**src/rtl/vblank_update_scheduler.sv**
```systemverilog
// vblank_update_scheduler
// Schedules the game-logic update so board state only changes inside vertical
// blanking. Divides frames into game ticks (speed+1 frames per tick), runs a
// req/done handshake with the game logic, and flags updates that are still
// pending when active video resumes.
// Optional feature: define SCHED_WATCHDOG_EN to add a request watchdog that
// abandons a request after WD_CYCLES clocks and raises the sticky wd_fault.
module vblank_update_scheduler #(
    parameter int VA_END    = 479,
    parameter int SCREEN    = 524,
    parameter int SPEED_W   = 4,
    parameter int CNT_W     = 8,
    parameter int WD_CYCLES = 32000
) (
    input  logic               clk,
    input  logic               reset_n,
    input  logic [9:0]         pos_x,
    input  logic [9:0]         pos_y,
    input  logic               enable,
    input  logic [SPEED_W-1:0] speed,
    input  logic               upd_done,
    output logic               upd_req,
    output logic               upd_start,
    output logic               frame_tick,
    output logic               in_vblank,
    output logic               overrun,
    output logic [CNT_W-1:0]   overrun_cnt,
    output logic               wd_fault
);

    typedef enum logic [1:0] {S_IDLE, S_WAIT, S_REQ} state_t;

    // First blanking line; frame geometry without a blanking interval never starts one.
    localparam logic [9:0] VB_LINE = 10'(VA_END + 1);
    localparam bit         GEOM_OK = (VA_END < SCREEN);

    state_t             state;
    logic [SPEED_W-1:0] frame_cnt;
    logic               vb_start;
    logic               vb_end;
    logic               wd_hit;

    function automatic logic [CNT_W-1:0] sat_inc(input logic [CNT_W-1:0] v);
        return (&v) ? v : v + 1'b1;
    endfunction

    assign vb_start = GEOM_OK && (pos_x == 10'd0) && (pos_y == VB_LINE);
    assign vb_end   = (pos_x == 10'd0) && (pos_y == 10'd0);

    // Vertical-blank flag and per-frame tick, both one cycle behind the position.
    always_ff @(posedge clk or negedge reset_n) begin
        if (!reset_n) begin
            in_vblank  <= 1'b0;
            frame_tick <= 1'b0;
        end else begin
            frame_tick <= vb_start;
            if (vb_end)
                in_vblank <= 1'b0;
            else if (vb_start)
                in_vblank <= 1'b1;
        end
    end

`ifdef SCHED_WATCHDOG_EN
    localparam int             WD_W    = (WD_CYCLES > 1) ? $clog2(WD_CYCLES) : 1;
    localparam logic [WD_W-1:0] WD_LAST = WD_W'(WD_CYCLES - 1);

    logic [WD_W-1:0] wd_cnt;

    // A completion arriving on the last allowed cycle still wins over the fault.
    assign wd_hit = (state == S_REQ) && (wd_cnt == WD_LAST) && !upd_done;

    // Request age counter (zero on the first REQ cycle) and sticky fault flag.
    always_ff @(posedge clk or negedge reset_n) begin
        if (!reset_n) begin
            wd_cnt   <= '0;
            wd_fault <= 1'b0;
        end else begin
            if (state == S_REQ)
                wd_cnt <= wd_cnt + 1'b1;
            else
                wd_cnt <= '0;
            if (wd_hit)
                wd_fault <= 1'b1;
        end
    end
`else
    // Without the watchdog a request waits for its completion indefinitely.
    assign wd_hit   = 1'b0;
    assign wd_fault = (WD_CYCLES < 0);
`endif

    // Scheduler FSM: tick division, request handshake and overrun bookkeeping.
    always_ff @(posedge clk or negedge reset_n) begin
        if (!reset_n) begin
            state       <= S_IDLE;
            frame_cnt   <= '0;
            upd_req     <= 1'b0;
            upd_start   <= 1'b0;
            overrun     <= 1'b0;
            overrun_cnt <= '0;
        end else begin
            upd_start <= 1'b0;
            case (state)
                S_IDLE: begin
                    if (enable) begin
                        state     <= S_WAIT;
                        frame_cnt <= '0;
                    end
                end
                S_WAIT: begin
                    if (!enable) begin
                        state <= S_IDLE;
                    end else if (vb_start) begin
                        // >= so a speed decrease below the running count fires at once
                        if (frame_cnt >= speed) begin
                            state     <= S_REQ;
                            upd_req   <= 1'b1;
                            upd_start <= 1'b1;
                            frame_cnt <= '0;
                        end else begin
                            frame_cnt <= frame_cnt + 1'b1;
                        end
                    end
                end
                S_REQ: begin
                    // Active video resumed with the update still pending.
                    if (vb_end) begin
                        overrun     <= 1'b1;
                        overrun_cnt <= sat_inc(overrun_cnt);
                    end
                    if (upd_done) begin
                        upd_req <= 1'b0;
                        state   <= enable ? S_WAIT : S_IDLE;
                    end else if (wd_hit) begin
                        upd_req   <= 1'b0;
                        state     <= S_WAIT;
                        frame_cnt <= '0;
                    end
                end
                default: begin
                    state   <= S_IDLE;
                    upd_req <= 1'b0;
                end
            endcase
        end
    end

endmodule

```
**config.mk**
```make
export PLATFORM = asap7
export DESIGN_NAME = vblank_update_scheduler
export DESIGN_NICKNAME = d
export VERILOG_FILES = /design/src/rtl/vblank_update_scheduler.sv
export SDC_FILE = /design/constraint.sdc
export NUM_CORES = 1
export LEC_CHECK = 0
export BUFFER_PORTS_ARGS = -buffer_cell BUFx2_ASAP7_75t_R
export CORE_ASPECT_RATIO = 1.1
export CORE_MARGIN = 3
export CORE_UTILIZATION = 56
export CORNER = WC
export DETAILED_ROUTE_END_ITERATION = 8
export GPL_TIMING_DRIVEN = 0
export PLACE_DENSITY = 0.86
export RECOVER_POWER = 50
export SLEW_MARGIN = 20
export SYNTH_ARGS = -nofsm -noshare
export SYNTH_HDL_FRONTEND = slang
export SYNTH_SLANG_ARGS = --single-unit
```
**constraint.sdc**
```tcl
# times in ps, capacitances in fF
create_clock -name clk -period 1070 [get_ports clk]
set_input_delay 0 -clock clk [delete_from_list [all_inputs] [get_ports clk]]
set_output_delay 0 -clock clk [all_outputs]
set_load 0.5 [all_outputs]
```
==> impl_metrics.ini, run 1 <==
[pwr]
p_seq_share_pct = 42.7
p_comb_share_pct = 34.9
power.switching_mw = 0.01227
clkPwrFrac_pct = 22.4
p_int_mw = 0.02234
switching_share_pct = 35.21
ir_drop_v = 0.001276
p_per_area_nw_per_um2 = 1515
p_leak_nw = 231.0

[clock_tree]
clk_pin_slew_ps = 48
postCtsSetupRepairBufs = 0
cts.path.max_buffers = 2
cts_tree = done
cts_sinks = 19
h-tree-depth = 1
cts_root_buffer = BUFx2
clk_latency_ps = 67
ctsResizeCount = 0
cts_buffers = 3

[global_route]
grt_pass1_vias = 1384
grtUsageTotal_pct = 3.841
grt_max_degree = 20
grt.overflow.total = 0
grt_pass1_wl_microns = 657

[routing]
drt_pass1_iterations = 4
drc_errors = 0
dr_wl_m3_microns = 190
wl_per_cell_microns = 1.838
top_layer = M5
finalWirelength_microns = 432
wl_m2_microns = 118
wl_m4_microns = 93
dr.first_iter.drc_count = 43
via_per_inst = 6.034
postRouteAntennaNets = 0
dr_total_vias = 1418

[timing]
fin_crit_ps = 447.1
final-hold-violation-count = 0
fmax_mhz = 2237
final-max-slew-violation-count = 0
slew_headroom_pct = 60.06
setup_ws_ps = 622.9
finalSetupViolations = 0
worstMarginPinSlew_ps = 127.8
period_share_pct = 41.78
fin_tns_setup_ps = 0
rsz0062_at_grt = no
skew_ps = 5.954

[worst_setup_path]
cp.arrival_ps = 487
crit_type = flip-flop to flip-flop
worstSetupEndpointType = flip-flop
rr_worst_depth = 5
cp_max_fo = 8
worst_ep_required_time_ps = 1110
crit_path_start_kind = flip-flop

[yosys]
yosysUniqueCellTypes = 31
ys.flop_type = DFFASRHQNx1
synth_largest_area_cell = DFFASRHQNx1
netlist_area_sq_um = 17.29
yosysTopAreaCellShare_pct = 41.65
synth.ff_latch_count = 19
yosysSeqAreaShare_pct = 41.65
synthCells = 125
ys_top_cells_by_area = DFFASRHQNx1 (42%), INVx1 (5.3%), NOR2x1 (4.6%), OAI21x1 (4.0%), OR5x1 (4.0%)
avgSynthCellArea_sq_um = 0.1383
synthArstFlopShare_pct = 100.0
yosys_warnings = 1

[floorplanning]
die_area_sq_um = 133.6
dieHeight_microns = 11.83
num_io_pins = 42
initial_utilization_pct = 61.13
dieWidth_microns = 11.30
rows = 20
core_sq_um = 28.29

[min_path]
hold_class = input pin to flip-flop
whs_path_depth = 3

[final_layout]
layout_commonest_cell = BUFx2
post-route-util_pct = 81.29
n_antenna_cell = 0
multi_input_area_sq_um = 8.704
mostFrequentLayoutCells = BUFx2 (56), INVx1 (22), DFFASRHQNx1 (19), TIEHIx1 (19), NOR2x1 (9)
register_area_sq_um = 7.203
synthToLayoutAreaGrowth_pct = 32.97
fillers = 155
fin_cells = 235
layout-drive-gt1-share_pct = 42.56
nNetsFinal = 224

[placed_design]
dp_slack_ps = 629.9
placed_cells = 223
hpwl_microns = 367.7
gp_congestion = 0.5116
port_buffers = 40

[run_status]
status = complete, no violations

[job]
maxCapViolations = 0
[cells in the mapped netlist (all sizes together) (3+ instances only)]
cell type  count
OA33           3
INV           22
OAI21          6
OA21           4
OR4            9
OR3            7
BUF            4
OR5            7
DFFASRHQN     19
NAND2          7
XNOR2          5
OR2            5
OA211          3
AND3           4
NOR2           9
[worst paths after layout]
path,slack (ps),start,end
setup / recovery,623,state[0]$_DFFE_PN0P_,overrun_cnt[4]$_DFFE_PN0P_
hold / removal,5,enable,upd_start$_DFF_PN0_
setup reg to reg,623,state[0]$_DFFE_PN0P_,overrun_cnt[4]$_DFFE_PN0P_
hold reg to reg,82,overrun$_DFFE_PN0P_,overrun$_DFFE_PN0P_
max in group asynchronous,1022,reset_n,frame_cnt[0]$_DFFE_PN0P_
min in group asynchronous,9,reset_n,overrun_cnt[7]$_DFFE_PN0P_
[sequential cells by signal, indices dropped and copies added, names as in the netlist]
name	count
state	2
upd_req	1
overrun_cnt	8
frame_cnt	4
overrun	1
in_vblank	1
upd_start	1
frame_tick	1
[worst max-delay path: stages (launching register included)]
cell	delay, ps
DFFASRHQNx1	127
INVx1	50
OR3x1	53
OR4x2	84
OR5x1	84
XNOR2x1	21
[repair_timing]
item                                    in CTS  in global routing
hold buffers                                 8                  0
hold endpoints to repair                    23                  0
endpoints found under the setup margin       0                  0
[cell families after synthesis]
group                  synth area share (%)
AO/OA/AOI/OAI                         15.18
AND/OR/NAND/NOR                       30.35
other                                0.5059
flip-flops                            41.65
XOR/XNOR                              4.806
buffers and inverters                 7.504
[layer usage]
metal / vias to the layer above / GRT usage, %
M1: 554 / -
M2: 734 / 6.155
M3: 108 / 6.977
M4: 22 / 4.313
M5: 0 / 1.740
M6: 0 / 0
M7: - / 0
[through the flow]
step / power [mW] / area, sq um / hold WS (ps)
after floorplan: 0.02412 / 18.08 / -28.25
after global placement: 0.02674 / 22.16 / 25.28
after detailed placement: 0.02704 / 22.16 / 26.36
after CTS: 0.03491 / 23.04 / 4.326
after global routing: 0.03628 / 22.99 / 1.932
final: 0.03484 / 22.99 / 5.049
[layout make-up]
cell class | instances | share of cell area (%)
tap | 40 | 5.073
timing repair buffer | 48 | 15.22
buffer | 4 | 1.268
multi-input combinational | 78 | 37.86
clock buffer | 4 | 1.268
tie | 20 | 3.805
inverter | 22 | 4.185
sequential | 19 | 31.33
[power by group through the flow]
stage               registers (mW)  clock network (mW)  logic, mW
floorplan                   0.0151                   0    0.00906
global placement            0.0152                   0     0.0115
detailed placement          0.0153                   0     0.0118
CTS                         0.0149             0.00789     0.0121
global route                0.0150             0.00849     0.0128
finish                      0.0149             0.00779     0.0122
(Power assumes the default switching activity.)
==> run 2: changes to the inputs <==
Settings changed: CORE_UTILIZATION 56 to 52, PLACE_DENSITY 0.86 to 0.81.
Clock period 1070 ps to 453 ps, I/O delays scaled along.
==> impl_metrics.ini, run 2 (synthesis results as in run 1) <==
[routing]
dr_total_vias = 1426
drc_errors = 0
dr.first_iter.drc_count = 44
via_per_inst = 5.967
drt_pass1_iterations = 4
wl_per_cell_microns = 1.745
finalWirelength_microns = 417
postRouteAntennaNets = 0

[global_route]
grt.overflow.total = 0
gr-usage-m3_pct = 6.472
grt_util_m4_pct = 4.105
grt_pass1_wl_microns = 658
grt_pass1_vias = 1409
grt_max_degree = 20
grt-busiest-layer = M3
use_m2_pct = 5.519
grtUsageTotal_pct = 3.614

[worst_setup_path]
cp.arrival_ps = 487
timing.critical_path.from = overrun_cnt[1]$_DFFE_PN0P_
cp_common_cell = OR5x1
crit_path_cell_trace = OR5x1 > NOR3x1 > OR4x2 > OR5x1 > XNOR2x1
crit_path_start_kind = flip-flop
crit_type = flip-flop to flip-flop
r2r_start = overrun_cnt[1]$_DFFE_PN0P_
worst_ep_required_time_ps = 498
cp_max_fo = 6
worstSetupEndpointType = flip-flop
critical-path-max-stage-delay_ps = 125
r2r-end = overrun_cnt[4]$_DFFE_PN0P_
r2r_slack_ps = 11
rr_worst_depth = 5
crit_end = overrun_cnt[4]$_DFFE_PN0P_
cpMaxStageDelayCell = DFFASRHQNx1

[final_layout]
largest_registers = overrun_cnt: 8 flops, frame_cnt: 4 flops, state: 2 flops
fillers = 165
largest_register_ffs = 8
mostFrequentLayoutCells = BUFx2 (58), INVx1 (22), DFFASRHQNx1 (19), TIEHIx1 (19), NOR2x1 (9)
synthToLayoutAreaGrowth_pct = 34.15
top_register = overrun_cnt
n_antenna_cell = 0
register_area_sq_um = 7.203
nNetsFinal = 226
layout_commonest_cell = BUFx2
multi_input_area_sq_um = 8.704
post-route-util_pct = 75.01
layout-drive-gt1-share_pct = 43.15

[run_status]
status = complete, no violations

[timing]
finalSetupViolations = 0
skew_ps = 4.878
final-max-slew-violation-count = 0
fin_tns_setup_ps = 0
worstMarginPinSlew_ps = 124.7
slew_headroom_pct = 61.02
final-hold-violation-count = 0
fin_crit_ps = 441.8
fmax_mhz = 2263
period_share_pct = 97.53
rsz0062_at_grt = no

[clock_tree]
clk_latency_ps = 66
cts_root_buffer = BUFx2
cts_tree = done
h-tree-depth = 1
clk_pin_slew_ps = 50
cts.path.max_buffers = 2
cts_buffers = 3
cts_sinks = 19
ctsResizeCount = 0

[placed_design]
hpwl_microns = 353.6
gp_congestion = 0.5038
port_buffers = 40

[pwr]
p_per_area_nw_per_um2 = 3545
p_leak_nw = 232.9
ir_drop_v = 0.002866

[floorplanning]
core_sq_um = 30.92
rows = 21
dieWidth_microns = 11.50
dieHeight_microns = 12.05
num_io_pins = 42
initial_utilization_pct = 55.92
die_area_sq_um = 138.5

[job]
maxCapViolations = 0

[min_path]
hold_class = input pin to flip-flop
==> run 2: area by class of cell <==
cell class	instances	share of cell area (%)
Buffer	4	1.257
Clock buffer	4	1.257
Inverter	22	4.148
Multi-Input combinational cell	78	37.52
Sequential cell	19	31.05
Tap cell	42	5.280
Tie cell	20	3.771
Timing Repair Buffer	50	15.71
==> run 2: through the flow <==
| stage | instances | setup slack, ps | total power [mW] | hold slack [ps] | instance area (sq um) |
|---|---|---|---|---|---|
| 2_1_floorplan | 143 | 35.60 | 0.05675 | -28.25 | 18.08 |
| 3_3_place_gp | 225 | 17.32 | 0.06273 | 25.46 | 22.22 |
| 3_5_place_dp | 225 | 12.92 | 0.06349 | 26.38 | 22.22 |
| 4_1_cts | 237 | 5.370 | 0.08237 | 3.732 | 23.09 |
| 5_1_grt | 239 | 1.113 | 0.08615 | 2.225 | 23.20 |
| 6_report | 239 | 11.17 | 0.08222 | 4.420 | 23.20 |
==> run 2: power breakdown <==
group / switching (mW) / internal (mW) / total, mW
Clock: 0.0116 / 0.00701 / 0.0186
Sequential: 0.00382 / 0.0311 / 0.0350
Combinational: 0.0137 / 0.0148 / 0.0286
==> run 2: how the worst min path moves through the flow <==
stage,cells past startpoint,end,startpoint,slack [ps]
floorplan,0,frame_cnt[0]$_DFFE_PN0P_,reset_n,-28
global placement,1,overrun_cnt[6]$_DFFE_PN0P_,reset_n,25
detailed placement,1,overrun_cnt[7]$_DFFE_PN0P_,reset_n,26
CTS,3,upd_start$_DFF_PN0_,enable,4
global route,3,upd_start$_DFF_PN0_,enable,2
finish,3,upd_start$_DFF_PN0_,enable,4
==> run 2: routing by layer <==
layer | part of all wire (%) | vias to the layer above | wire (microns)
M1 | - | 558 | -
M2 | 27 | 751 | 113
M3 | 44 | 92 | 182
M4 | 21 | 25 | 87
M5 | 8.2 | 0 | 34
M6 | 0 | 0 | 0
M7 | 0 | - | 0
==> run 2: critical path: cells and delay by family (launching register included) <==
kind / cells / cell delay [ps]
simple gates: 4 / 273
flops: 1 / 125
xor+xnor: 1 / 21
==> run 2: timing repair <==
| action | in CTS | in global routing |
|---|---|---|
| setup buffers | 0 | 2 |
| hold endpoints to repair | 23 | 0 |
| setup endpoints to repair | 0 | 1 |
| hold buffers | 8 | 0 |
==> run 3: changes to the inputs <==
==> constraint.sdc (replaced) <==
# times in ps, capacitances in fF
create_clock -name clk -period 453 [get_ports clk]
set_input_delay 90.6 -clock clk [delete_from_list [all_inputs] [get_ports clk]]
set_output_delay 90.6 -clock clk [all_outputs]
set_load 0.5 [all_outputs]
==> impl_metrics.ini, run 3 (synthesis results as in run 1) <==
[run_status]
status = complete, no violations

[timing]
whs_ps = 30.16
slew_headroom_pct = 61.34
skew_ps = 5.415
rsz0062_at_grt = no
period_share_pct = 97.12
final-max-slew-violation-count = 0
fmax_mhz = 2273
finalSetupViolations = 0
fin_crit_ps = 439.9
worstMarginPinSlew_ps = 123.7
final-hold-violation-count = 0

[pwr]
ir_drop_v = 0.003001
p_seq_share_pct = 43.1
p_comb_share_pct = 34.2
switching_share_pct = 35.46
p_int_mw = 0.05225
power.switching_mw = 0.02883
p_per_area_nw_per_um2 = 3562
clkPwrFrac_pct = 22.7
p_leak_nw = 232.0

[clock_tree]
cts_sinks = 19
clk_pin_slew_ps = 49
clk_latency_ps = 66
cts.path.max_buffers = 2
ctsResizeCount = 0
cts_buffers = 3
cts_hold_buf = 0
cts_root_buffer = BUFx2
h-tree-depth = 1
cts_tree = done
postCtsSetupRepairBufs = 0

[final_layout]
largest_register_ffs = 8
fillers = 170
layout-drive-gt1-share_pct = 41.67
fin_cells = 234
layout_commonest_cell = BUFx2
synthToLayoutAreaGrowth_pct = 32.04
n_antenna_cell = 0
largest_registers = overrun_cnt: 8 flops, frame_cnt: 4 flops, state: 2 flops
nNetsFinal = 221
mostFrequentLayoutCells = BUFx2 (53), INVx1 (22), DFFASRHQNx1 (19), TIEHIx1 (19), NOR2x1 (9)
top_register = overrun_cnt
post-route-util_pct = 73.83

[routing]
finalWirelength_microns = 412
wl_per_cell_microns = 1.761
drc_errors = 0
wl_m4_microns = 86
wl_m2_microns = 116
drt_pass1_iterations = 4
postRouteAntennaNets = 0
via_per_inst = 6.017
dr_total_vias = 1408
dr.first_iter.drc_count = 9
dr_wl_m3_microns = 175

[worst_setup_path]
cp.arrival_ps = 485
worst_ep_required_time_ps = 498
crit_type = flip-flop to flip-flop
r2r_start = overrun_cnt[0]$_DFFE_PN0P_
timing.critical_path.from = overrun_cnt[0]$_DFFE_PN0P_
r2r_slack_ps = 13
rr_worst_depth = 5
crit_path_start_kind = flip-flop
r2r-end = overrun_cnt[4]$_DFFE_PN0P_
worstSetupEndpointType = flip-flop
cp_max_fo = 6
crit_end = overrun_cnt[4]$_DFFE_PN0P_

[floorplanning]
dieWidth_microns = 11.50
core_sq_um = 30.92
dieHeight_microns = 12.05
initial_utilization_pct = 55.92
num_io_pins = 42
die_area_sq_um = 138.5
rows = 21

[global_route]
grt_pass1_wl_microns = 640
grt_pass1_vias = 1426
grt.overflow.total = 0
grtUsageTotal_pct = 3.537
grt_max_degree = 20

[placed_design]
port_buffers = 40
hpwl_microns = 354.2
gp_congestion = 0.5028
placed_cells = 225

[job]
maxCapViolations = 0

[min_path]
hold_class = input pin to async pin
-- run 3: power groups by stage --
stage,Sequential (mW),Combinational (mW),Clock [mW]
after floorplan,0.0355,0.0212,0
after global placement,0.0359,0.0269,0
after detailed placement,0.0360,0.0276,0
after CTS,0.0351,0.0276,0.0187
after global routing,0.0353,0.0294,0.0199
final,0.0350,0.0278,0.0184
-- run 3: metrics by stage --
| stage | setup slack, ps | power (mW) | TNS [ps] | cell area [sq um] |
|---|---|---|---|---|
| final | 13.07 | 0.08132 | 0 | 22.83 |
| after global routing | 1.453 | 0.08463 | 0 | 22.83 |
| after CTS | 6.697 | 0.08138 | 0 | 22.51 |
| after detailed placement | -41.65 | 0.06358 | -343.5 | 22.22 |
| after global placement | -40.36 | 0.06277 | -308.5 | 22.22 |
| after floorplan | 0.8636 | 0.05675 | 0 | 18.08 |
-- run 3: worst min-delay path by stage --
| stage | start | end | slack, ps | cells past startpoint |
|---|---|---|---|---|
| 2_1_floorplan | reset_n | frame_cnt[0]$_DFFE_PN0P_ | 62 | 0 |
| 3_3_place_gp | overrun$_DFFE_PN0P_ | overrun$_DFFE_PN0P_ | 81 | 1 |
| 3_5_place_dp | overrun$_DFFE_PN0P_ | overrun$_DFFE_PN0P_ | 84 | 1 |
| 4_1_cts | reset_n | overrun_cnt[6]$_DFFE_PN0P_ | 31 | 1 |
| 5_1_grt | reset_n | upd_start$_DFF_PN0_ | 30 | 1 |
| 6_report | reset_n | overrun_cnt[6]$_DFFE_PN0P_ | 30 | 1 |
-- run 3: area by class of cell --
| class | count | area, sq um | share of cell area, % |
|---|---|---|---|
| multi-input cells | 78 | 8.704 | 38.12 |
| flip-flops and latches | 19 | 7.203 | 31.55 |
| repair buffers | 45 | 3.281 | 14.37 |
| well taps | 42 | 1.225 | 5.364 |
| inverters | 22 | 0.9623 | 4.215 |
| tie cells | 20 | 0.8748 | 3.831 |
| clock buffers | 4 | 0.2916 | 1.277 |
| plain buffers | 4 | 0.2916 | 1.277 |
-- run 3: critical path, cell delays in order, from the launching register on --
cell	delay, ps
DFFASRHQNx1	122
OR5x1	72
NOR3x1	32
OR4x2	85
OR5x1	84
XNOR2x1	21
-- run 3: per-layer routing --
layer / GRT usage (%) / vias up / share of wire, %
M7: 0 / - / 0
M6: 0 / 0 / 0
M5: 2.098 / 0 / 8.3
M4: 4.219 / 26 / 21
M3: 6.238 / 92 / 42
M2: 5.227 / 742 / 28
M1: - / 548 / -
